`config.mk`:
```
export PLATFORM = asap7
export DESIGN_NAME = tcam_match_serializer
export DESIGN_NICKNAME = d
export VERILOG_FILES = /design/src/rtl/tcam_match_serializer.sv
export SDC_FILE = /design/constraint.sdc
export NUM_CORES = 1
export LEC_CHECK = 0
export ABC_CLOCK_PERIOD_IN_PS = 688
export BUFFER_PORTS_ARGS = -buffer_cell BUFx4_ASAP7_75t_R
export CORE_MARGIN = 1
export CORE_UTILIZATION = 58
export CORNER = TC
export CTS_CLUSTER_DIAMETER = 30
export DETAILED_ROUTE_END_ITERATION = 10
export PLACE_DENSITY = 0.86
export RECOVER_POWER = 100
export SYNTH_ARGS = -nofsm -noshare
export SYNTH_HDL_FRONTEND = slang
export SYNTH_SLANG_ARGS = --single-unit
```
`constraint.sdc`:
```
# times in ps, capacitances in fF
create_clock -name clk_i -period 688 [get_ports clk_i]
set_input_delay 103.2 -clock clk_i [delete_from_list [all_inputs] [get_ports clk_i]]
set_output_delay 103.2 -clock clk_i [all_outputs]
set_load 2 [all_outputs]
```
`src/rtl/tcam_match_serializer.sv`:
```
// Match-array post-processor: captures a per-entry match vector, reports hit/first/count,
// then streams each matching index in ascending order over a valid/ready handshake.
module tcam_match_serializer #(
    parameter int ENTRIES = 16,
    parameter int IDX_W   = $clog2(ENTRIES),
    parameter int CNT_W   = $clog2(ENTRIES + 1)
) (
    input  logic               clk_i,
    input  logic               rst_n_i,
    input  logic               start_i,
    input  logic [ENTRIES-1:0] match_vec_i,
    output logic               busy_o,
    output logic               hit_o,
    output logic [IDX_W-1:0]   first_idx_o,
    output logic [CNT_W-1:0]   match_cnt_o,
    output logic               out_valid_o,
    input  logic               out_ready_i,
    output logic [IDX_W-1:0]   out_idx_o,
    output logic               out_last_o,
    output logic               done_o
);

    typedef enum logic [1:0] {IDLE, SCAN, FIN} state_t;

    state_t             state_q, state_d;
    logic [ENTRIES-1:0] pending_q, pending_d;
    logic               hit_q, hit_d;
    logic [IDX_W-1:0]   first_q, first_d;
    logic [CNT_W-1:0]   cnt_q, cnt_d;

    logic               accept;
    logic               xfer;
    logic               pend_last;
    logic [IDX_W-1:0]   pend_idx;

    function automatic logic [IDX_W-1:0] lowest_idx(input logic [ENTRIES-1:0] v);
        logic [IDX_W-1:0] r;
        r = '0;
        for (int i = ENTRIES - 1; i >= 0; i--) begin
            if (v[i]) r = IDX_W'(i);
        end
        return r;
    endfunction

    function automatic logic [CNT_W-1:0] popcount(input logic [ENTRIES-1:0] v);
        logic [CNT_W-1:0] r;
        r = '0;
        for (int i = 0; i < ENTRIES; i++) begin
            r = r + CNT_W'(v[i]);
        end
        return r;
    endfunction

    assign accept    = (state_q == IDLE) && start_i;
    assign xfer      = (state_q == SCAN) && out_ready_i;
    assign pend_idx  = lowest_idx(pending_q);
    // Exactly one bit set: clearing the lowest set bit leaves nothing behind.
    assign pend_last = (pending_q != '0) && ((pending_q & (pending_q - ENTRIES'(1))) == '0);

    // State register
    always_ff @(posedge clk_i) begin
        if (!rst_n_i) begin
            state_q   <= IDLE;
            pending_q <= '0;
            hit_q     <= 1'b0;
            first_q   <= '0;
            cnt_q     <= '0;
        end else begin
            state_q   <= state_d;
            pending_q <= pending_d;
            hit_q     <= hit_d;
            first_q   <= first_d;
            cnt_q     <= cnt_d;
        end
    end

    // Next-state logic
    always_comb begin
        state_d   = state_q;
        pending_d = pending_q;
        hit_d     = hit_q;
        first_d   = first_q;
        cnt_d     = cnt_q;
        unique case (state_q)
            IDLE: begin
                if (accept) begin
                    pending_d = match_vec_i;
                    hit_d     = (match_vec_i != '0);
                    first_d   = lowest_idx(match_vec_i);
                    cnt_d     = popcount(match_vec_i);
                    state_d   = (match_vec_i != '0) ? SCAN : FIN;
                end
            end
            SCAN: begin
                if (xfer) begin
                    pending_d = pending_q & (pending_q - ENTRIES'(1));
                    if (pend_last) state_d = FIN;
                end
            end
            FIN:     state_d = IDLE;
            default: state_d = IDLE;
        endcase
    end

    // Outputs
    always_comb begin
        busy_o      = (state_q != IDLE);
        out_valid_o = (state_q == SCAN);
        out_idx_o   = (state_q == SCAN) ? pend_idx : '0;
        out_last_o  = (state_q == SCAN) && pend_last;
        done_o      = (state_q == FIN);
        hit_o       = hit_q;
        first_idx_o = first_q;
        match_cnt_o = cnt_q;
    end

endmodule

```
======== Word level (Yosys, flattened, before mapping) ========
Index checks and enable logic that the tools add are counted.
operators by class
  $add $sub $neg .......................... 16
  eq/ne operators ......................... 5
  mux-type cells .......................... 41
  bitwise logic cells ..................... 1
  reduce and logical (&&, ||, !) cells .... 13
operators by type and width
  cell                                                  number
  2-to-1 mux 4 bit                                      33
  adder 5 x 1 -> 5 bit                                  11
  2-to-1 mux 16 bit                                     2
  one-hot mux 16 bit (2 select lines)                   1
  nonzero test 16 bit                                   2
  bitwise AND 16 bit                                    1
  zero test 16 bit                                      1
  subtractor 16 x 1 -> 16 bit (second input constant)   1
  2-to-1 mux 2 bit                                      4
  AND reduction 3 bit                                   2
  adder 4 x 1 -> 5 bit                                  1
  adder 3 x 1 -> 4 bit                                  1
  logical AND 1 bit                                     4
  != test 2 x 1 -> 1 bit (second input constant)        2
  one-hot mux 2 bit (2 select lines)                    1
  nonzero test 2 bit                                    2
  adder 2 x 1 -> 3 bit                                  1
  adder 1 x 1 -> 2 bit                                  1
  equality test 2 x 1 -> 1 bit (second input constant)  1
  equality test 2 bit (second input constant)           1
  zero test 2 bit                                       1
  != test 2 bit (second input constant)                 1
  AND reduction 2 bit                                   1
word-level totals
  bits in registers ....................... 28
  bits of input ports ..................... 20
  output and inout port bits .............. 18
  logic and storage cells ................. 81

======== Depth between registers and ports, before layout ========
Gate-level depths: netlist of run 1.
  depth in word-level cells ............... 17
  mapped depth ............................ 14
  mapped depth without buffers ............ 14

======== Worst setup path before layout of run 1 ========
Ideal clock, no wire load.
  kind .................................... input-to-reg
  start ................................... input match_vec_i[1]
  end ..................................... register cnt_q[2] (netlist: match_cnt_o[2])
  setup time .............................. 19.3 ps
  arrival ................................. 556.1 ps
  required time ........................... 668.7 ps
  setup slack ............................. 112.5 ps
  stages .................................. 11
  buffers on the path ..................... 0
  path through ............................ FAx1 > FAx1 > INVx1 > FAx1 > INVx1 > FAx1 > AND2x2 > FAx1 > XOR2x2 > XNOR2x2 > AO21x1
between the ends
  longest elaborated chain between the ends .. 15
RTL lines
  what                                 line  text
  start, declared                      11    input logic [ENTRIES-1:0] match_vec_i,
  adder 1 x 1 -> 2 bit                 49    r = r + CNT_W'(v[i]);
  adder 2 x 1 -> 3 bit                 49
  adder 3 x 1 -> 4 bit                 49
  adder 4 x 1 -> 5 bit                 49
  adder 5 x 1 -> 5 bit (11 in series)  49
  end signal, assigned                 73    cnt_q <= cnt_d;
  end, declared                        29    logic [CNT_W-1:0] cnt_q, cnt_d;
Every way passes these cells.
A chain may end at the register's enable or synchronous reset.

======== Worst setup path in the final report of run 1 ========
Ends and elaborated chain as after synthesis.

==> results of run 1 <==
-- cell type report --
type,instances,area [sq um]
clock buffer,3,0.2187
clock inverter,1,0.07290
fill,294,17.67
inverter,41,1.793
multi-input combinational,206,21.84
sequential,28,8.165
tap,54,1.575
timing repair buffer,37,3.776
-- critical path, delay by kind of cell --
family | cells | cell delay (ps)
AOI/OAI and AO/OA | 1 | 18
xor gates and xnor gates | 2 | 64
adders and majority gates | 5 | 331
buffers and inverters | 3 | 67
and+or+nand+nor | 1 | 40
-- cells in the mapped netlist, drive strengths merged, types with 3 or more instances --
| master | number | area [sq um] |
|---|---|---|
| OA21 | 15 | 1.531 |
| OR3 | 4 | 0.3499 |
| OAI21 | 8 | 0.9331 |
| OR2 | 4 | 0.3791 |
| AND3 | 15 | 1.312 |
| AO21 | 38 | 3.324 |
| MAJ | 6 | 0.8019 |
| NOR2 | 12 | 1.050 |
| OA211 | 11 | 1.283 |
| BUF | 18 | 1.633 |
| XNOR2 | 5 | 0.8019 |
| AND2 | 32 | 2.858 |
| AO32 | 4 | 0.4666 |
| DFFHQN | 28 | 8.165 |
| NAND2 | 11 | 1.021 |
| AOI21 | 10 | 1.166 |
| INV | 41 | 1.808 |
| AND4 | 7 | 0.7582 |
| OR4 | 3 | 0.3062 |
| FA | 9 | 1.837 |
| OAI22 | 4 | 0.5832 |
-- stage by stage --
step                std cells  hold slack (ps)
floorplan                 293            74.28
global placement          366            66.66
detailed placement        366            68.47
CTS                       370            67.57
global route              370            73.40
finish                    370            68.58
-- power by group through the flow --
stage	combinational, W	clock, W	sequential (W)
finish	0.000129	0.0000205	0.0000658
global route	0.000134	0.0000212	0.0000662
CTS	0.000129	0.0000202	0.0000657
detailed placement	0.000128	0	0.0000680
global placement	0.000127	0	0.0000679
floorplan	0.000114	0	0.0000647
-- flip-flops by register name, summed over array words and instances, names as in the netlist --
| signal | cells |
|---|---|
| match_cnt_o | 5 |
| pending_q | 16 |
| hit_o | 1 |
| state_q | 2 |
| first_idx_o | 4 |
-- kinds of logic (layout without fill, tap and decap cells) --
kind of cell,count (synthesis),in the layout
compound gates,94,94
xor+xnor,7,7
fa+ha+maj,15,15
buf+inv,59,82
flops,28,28
simple gates,90,90
-- layer usage --
metal | share of wire | vias up | track usage
M1 | - | 1021 | -
M2 | 0.37 | 1394 | 0.2167
M3 | 0.50 | 182 | 0.1808
M4 | 0.099 | 26 | 0.02007
M5 | 0.031 | 0 | 0.02525
M6 | 0 | 0 | 0
M7 | 0 | - | 0
-- how the worst min path moves through the flow --
stage	endpoint	slack (ps)	depth (start not counted)
after floorplan	first_idx_o[0]	74	2
after global placement	first_idx_o[0]	67	2
after detailed placement	first_idx_o[0]	68	2
after CTS	first_idx_o[0]	68	2
after global routing	first_idx_o[0]	73	2
final	first_idx_o[0]	69	2
==> out/results.ini, run 1 <==
[outcome]
status=finished clean

[die]
rows=27
die_area_sq_um=92.16
die_w_um=9.600
ioPinCount=38
fp.dieH_um=9.600
start_util=0.6079
core_sq_um=55.11

[setup_path]
rr_endpoint=pending_q[11]
cp_slowest_cell=FAx1
endpoint_kind=flop
critPathMaxFanout=5
r2r_setup_slack_ps=243
worstRegToRegCells=7
crit_path_max_incr_delay_ps=86
crit_chain=BUFx4, FAx1, FAx1, INVx1, FAx1, INVx1, FAx1, AND2x2, FAx1, XOR2x2, XNOR2x2, AO21x1
timing.rr.start=state_q[0]
cp_common_cell=FAx1
critPathRequiredTime_ps=731
crit_type=in2reg
arrival_ps=625
cp-endpoint=match_cnt_o[2]
start_kind=input port
critical_path.startpoint=match_vec_i[1]

[clock_tree]
hold_buffers=0
cts_setup_buffers=0
clk_pin_slew_ps=50
post_cts_resized=0
cts_made_buffers=3
clockRootBuffer=BUFx2
h-tree-depth=1
clk_latency_ps=53
cts.sinks=28
cts_tree=done
clockBufferDepth=2

[job]
max_cap_violations=0

[synth]
syn_nets=322
synth_cells=293
ys_ff_latch=28
synth-main-ff-cell=DFFHQNx1
synth_compound_area_frac=0.2946
synth_area_sq_um=33.51
synth-adder-area-share=0.07876
synthSimpleGateAreaFrac=0.2467
synth_cell_types=35
ys_seq_area_frac=0.2437
async_reset_ff_frac=0
syn_avg_cell_area_sq_um=0.1144
yosysWarnings=1
synth_xor_area_frac=0.03351
synth_comb_area_leader=compound AO/OA/AOI/OAI gates

[pwr]
p_comb_frac=0.598
total_leakage_power_nw=32.00
peakVddDrop_uv=1565
internal-power_w=0.0001307
power.net_switching_w=0.00008422
swShare=0.3918
p_clk_frac=0.096
p_seq_frac=0.306
power_w=0.0002149
power_density_mw_per_mm2=5741

[route]
wl_m2_um=241
m4_wirelength_um=65
drc=0
wl_per_cell_um=1.768
vias=2623
viasPerCell=7.089
routed_wl_um=654
drt-pass1-iter-count=4
m3_wirelength_um=326
first_iter_violations=50
drtAntennaViolNets=0

[place]
io_buffers=37
gp_congestion=0.5442
dpl.hpwl_um=519
dpl_cell_area_sq_um=37.22
pre_cts_slack_ps=41.45

[min_path]
hold_class=reg2reg
hp-start=first_idx_o[0]

[timing]
finalClockSkew_ps=5.477
period_share=0.8450
post-route-min-period_ps=581.4
relSlewSlack=0.3498
finalSetupViolations=0
finalSetupTns_ps=0
rsz0062_at_grt=false
final_max_slew_viol_count=0
max_freq_mhz=1720
final-hold-violation-count=0
tightest_slew_ps=208.1
layout_setup_ws_ps=106.6

[final_layout]
design_area_sq_um=37.44
final_cell_mix=41 x INVx1, 38 x AO21x1, 37 x BUFx4, 31 x AND2x2, 28 x DFFHQNx1
fin_nets=346
syn_to_final_growth_pct=11.75
insertedDiodeCount=0
final_common_cell=INVx1
drive_above_1_share=0.3766
utilization=0.6794

[global_routing]
grt_pass1_vias=2326
grt_usage=0.09119
grt_max_degree=31
grt_pass1_wl_um=1073
overflow=0

(Power assumes the default switching activity.)
==> run 2: changes to the inputs <==
- ABC_AREA: unset -> 1
- ABC_CLOCK_PERIOD_IN_PS: 688 -> 560
- clock period: 688 -> 560 ps (I/O delays scaled with it)
==> out/results.ini, run 2 <==
[outcome]
status=finished clean

[setup_path]
crit_type=in2reg
arrival_ps=554
r2r_setup_slack_ps=141
worstRegToRegCells=8
rr_endpoint=pending_q[13]
critPathRequiredTime_ps=597
timing.rr.start=state_q[1]
endpoint_kind=flop
start_kind=input port
critPathMaxFanout=4
critical_path.startpoint=match_vec_i[0]

[synth]
syn_nets=330
synth_cells=301
syn_avg_cell_area_sq_um=0.1123
synth-main-ff-cell=DFFHQNx1
yosysMostFrequentCell=INVx1
ys_seq_area_frac=0.2416
synth_area_sq_um=33.80
synth_top_area_frac=0.2416
synth_cell_types=29
synth_area_leader_cell=DFFHQNx1
ys_ff_latch=28
yosysWarnings=1
synthTopCellsByCount=60 x INVx1, 33 x AO21x1, 28 x DFFHQNx1
async_reset_ff_frac=0
yosys-top-cells-area=DFFHQNx1 24%, AO21x1 8.5%, INVx1 7.8%

[timing]
finalSetupTns_ps=0
finalSetupViolations=0
fin_hold_ws_ps=51.84
post-route-min-period_ps=516.4
rsz0062_at_grt=false
final_max_slew_viol_count=0
period_share=0.9222
relSlewSlack=0.5016
final-hold-violation-count=0
finalClockSkew_ps=7.121
max_freq_mhz=1936
tightest_slew_ps=159.5

[pwr]
total_leakage_power_nw=30.42
peakVddDrop_uv=1383
power_density_mw_per_mm2=6422

[min_path]
hp-start=match_cnt_o[1]
hold_class=reg2reg
min_path_cells=1
min_to=match_cnt_o[1]

[clock_tree]
clockRootBuffer=BUFx2
cts_tree=done
clk_latency_ps=56
clockBufferDepth=2
cts_made_buffers=3
hold_buffers=0
clk_pin_slew_ps=49
post_cts_resized=0
h-tree-depth=1
cts.sinks=28
cts_setup_buffers=0

[final_layout]
syn_to_final_growth_pct=14.37
regMostFlops=pending_q
fill_cells=320
final_common_cell=INVx1
final_cell_mix=61 x INVx1, 37 x BUFx4, 33 x AO21x1, 28 x DFFHQNx1, 27 x NAND2x1
insertedDiodeCount=0
fin_cells=389
largest_reg_flops=16
drive_above_1_share=0.2896
fin_nets=365

[die]
die_w_um=9.633
die_area_sq_um=92.79
ioPinCount=38
rows=27
fp.dieH_um=9.633
start_util=0.6132
core_sq_um=55.11

[route]
wl_per_cell_um=1.650
drtAntennaViolNets=0
drt-pass1-iter-count=2
wl_m2_um=256
drc=0
m3_wirelength_um=290
m4_wirelength_um=67
viasPerCell=6.571
first_iter_violations=53
routed_wl_um=642
vias=2556

[global_routing]
grt_usage=0.09059
overflow=0
grt_max_degree=23
grt_pass1_vias=2435
grt_pass1_wl_um=1067

[place]
gp_congestion=0.5190
io_buffers=37
dpl.hpwl_um=515.3
placedCellCount=385

[job]
max_cap_violations=0

## run 2: changes by cell type after synthesis, moves of 5 or more
cell and delta:
AO21x1 -5, NAND2x2 +5, AND2x2 -23, AOI21x1 +10
XNOR2x2 -5, NAND2x1 +16, AND3x1 -6, NOR2x1 +10
INVx1 +20
## run 2: critical path, cell delays in order
cell and delay [ps]:
BUFx4 27, FAx1 71, FAx1 73, INVx1 21, FAx1 50, INVx1 18, FAx1 75, AND2x2 39
FAx1 53, AO21x1 28, AOI21x1 13
## run 2: routing by layer
layer	part of all wire	track usage
M2	0.40	0.2154
M3	0.45	0.1749
M4	0.10	0.02356
M5	0.044	0.02744
M6	0	0
M7	0	0
## run 2: cell families after synthesis
group | after synthesis | synth area share
AO/OA/AOI/OAI | 101 | 0.3240
XOR/XNOR | 5 | 0.02373
adder cells (fa/ha/maj) | 10 | 0.05824
buffers and inverters | 72 | 0.1061
flip-flops | 28 | 0.2416
AND/OR/NAND/NOR | 85 | 0.2463
## run 2: cell type report
cell class / count / area (sq um) / area share
Clock buffer: 3 / 0.2187 / 0.005658
Clock inverter: 1 / 0.07290 / 0.001886
Inverter: 62 / 2.726 / 0.07054
Multi-Input combinational cell: 201 / 21.87 / 0.5658
Sequential cell: 28 / 8.165 / 0.2112
Tap cell: 54 / 1.575 / 0.04074
Timing Repair Buffer: 40 / 4.024 / 0.1041
## run 2: how the worst max path moves through the flow
| stage | end | slack (ps) | cells past startpoint |
|---|---|---|---|
| 6_report | match_cnt_o[1] | 44 | 11 |
| 5_1_grt | match_cnt_o[1] | 21 | 13 |
| 4_1_cts | match_cnt_o[1] | 42 | 11 |
| 3_5_place_dp | match_cnt_o[1] | -16 | 11 |
| 3_3_place_gp | match_cnt_o[1] | -1 | 11 |
| 2_1_floorplan | match_cnt_o[1] | 37 | 12 |
## run 2: stage by stage
step	utilization	setup WS [ps]	cell area [sq um]	total power [W]
detailed placement	0.6997	-15.98	38.56	0.0002267
finish	0.7013	43.57	38.65	0.0002482
CTS	0.7050	41.75	38.86	0.0002505
global placement	0.6997	-1.349	38.56	0.0002249
floorplan	-	37.49	33.80	0.0002041
global route	0.7013	21.03	38.65	0.0002573
## run 2: report_power, final
group          internal, W  total [W]  switching [W]
clock network   0.00000640  0.0000257      0.0000193
logic            0.0000636   0.000142      0.0000784
registers        0.0000715  0.0000804     0.00000889
total             0.000142   0.000248       0.000107
==> run 3: changes to the inputs <==
- ABC_AREA: 1 -> unset
- CTS_CLUSTER_SIZE: unset -> 24
==> out/results.ini, run 3 (synthesis results as in run 1) <==
[outcome]
status=finished clean

[pwr]
power_density_mw_per_mm2=7033
peakVddDrop_uv=1744
power_w=0.0002714
total_leakage_power_nw=33.35

[setup_path]
crit_path_max_incr_delay_ps=78
timing.rr.start=state_q[0]
start_kind=input port
arrival_ps=575
path_delay_family=adder cells
worstRegToRegCells=7
crit_type=in2reg
crit_chain=BUFx4, INVx1, FAx1, INVx1, FAx1, INVx1, FAx1, INVx1, FAx1, AND2x2, FAx1, XOR2x2, XNOR2x2, AO21x1
endpoint_kind=flop
critPathRequiredTime_ps=602
rr_endpoint=pending_q[11]
cp_common_cell=FAx1
r2r_setup_slack_ps=119
path_buf_inv=5
cp_slowest_cell=FAx1
critPathMaxFanout=3

[clock_tree]
hold_buffers=0
cts.sinks=28
cts_tree=done
cts_made_buffers=3
clk_latency_ps=52
h-tree-depth=1
clk_pin_slew_ps=48
clockBufferDepth=2
post_cts_resized=0
clockRootBuffer=BUFx2

[global_routing]
grt_max_degree=31
grt_usage=0.09043
grt_pass1_vias=2486
grt_pass1_wl_um=1076
overflow=0

[final_layout]
largest_reg_flops=16
fin_cells=383
syn_to_final_growth_pct=15.19
final_cell_mix=41 x INVx1, 38 x AO21x1, 37 x BUFx4, 31 x AND2x2, 28 x DFFHQNx1
regMostFlops=pending_q
insertedDiodeCount=0
drive_above_1_share=0.4012
seq_area_sq_um=8.165
final_common_cell=INVx1
multi_input_area_sq_um=21.84
fin_nets=359
fill_cells=313

[route]
viasPerCell=6.922
drt-pass1-iter-count=4
routed_wl_um=649
first_iter_violations=65
vias=2651
drc=0
drtAntennaViolNets=0
wl_per_cell_um=1.695

[timing]
finalSetupTns_ps=0
fin_hold_ws_ps=66.02
final_max_slew_viol_count=0
finalSetupViolations=0
layout_setup_ws_ps=26.94
relSlewSlack=0.4786
tightest_slew_ps=166.9
max_freq_mhz=1876
period_share=0.9519
post-route-min-period_ps=533.1
finalClockSkew_ps=5.053
final-hold-violation-count=0
rsz0062_at_grt=false

[place]
placedCellCount=376
gp_congestion=0.5447
io_buffers=37
dpl.hpwl_um=526.6
pre_cts_slack_ps=-62.13

[die]
die_area_sq_um=92.16
fp.dieH_um=9.600
die_w_um=9.600
core_sq_um=55.11
rows=27
ioPinCount=38
start_util=0.6079

[min_path]
min_to=state_q[0]
hold_class=in2reg
hp-start=out_ready_i
min_path_cells=3

[job]
max_cap_violations=0

==> run 3: power by group <==
group | total [W] | switching [W] | internal, W | leakage [nW]
sequential | 0.0000808 | 0.00000950 | 0.0000713 | 6.27
clock | 0.0000267 | 0.0000179 | 0.00000883 | 0.341
combinational | 0.000164 | 0.0000764 | 0.0000875 | 26.7
total | 0.000271 | 0.000104 | 0.000168 | 33.4
==> run 3: worst max-delay path by stage <==
stage                   startpoint        endpoint  slack [ps]  cells after the start
global placement    match_vec_i[1]  match_cnt_o[2]         -45                     12
floorplan           match_vec_i[1]  match_cnt_o[2]           4                     11
detailed placement  match_vec_i[1]  match_cnt_o[2]         -62                     12
global route        match_vec_i[5]  match_cnt_o[2]         0.5                     14
finish              match_vec_i[5]  match_cnt_o[2]          27                     14
CTS                 match_vec_i[1]  match_cnt_o[2]           9                     12
==> run 3: cell type report <==
| class | count | share of cell area |
|---|---|---|
| multi-input combinational | 206 | 0.5659 |
| sequential | 28 | 0.2116 |
| timing repair buffer | 50 | 0.1266 |
| inverter | 41 | 0.04647 |
| tap | 54 | 0.04080 |
| clock buffer | 4 | 0.008689 |
==> run 3: through the flow <==
stage            util  cell area [sq um]
6_report       0.7003              38.59
5_1_grt        0.7003              38.59
4_1_cts        0.6974              38.43
3_5_place_dp   0.6913              38.10
3_3_place_gp   0.6913              38.10
2_1_floorplan       -              33.50
==> run 3: worst min-delay path, delay by kind of cell <==
family                 cells  cell delay [ps]
and+or+nand+nor            1               25
buffers and inverters      1               21
AOI/OAI and AO/OA          1               10
==> run 3: per-layer routing <==
layer	GRT usage	wire (um)	vias up
M5	0.02763	23	0
M6	0	0	0
M1	-	-	1046
M4	0.01825	53	22
M3	0.1899	333	152
M7	0	0	-
M2	0.2013	238	1431
==> run 3: timing repair <==
action                     4_1_cts  5_1_grt
hold endpoints to repair         0        0
setup endpoints to repair        1        3
setup buffers                    0        3
pin swaps                        1        6
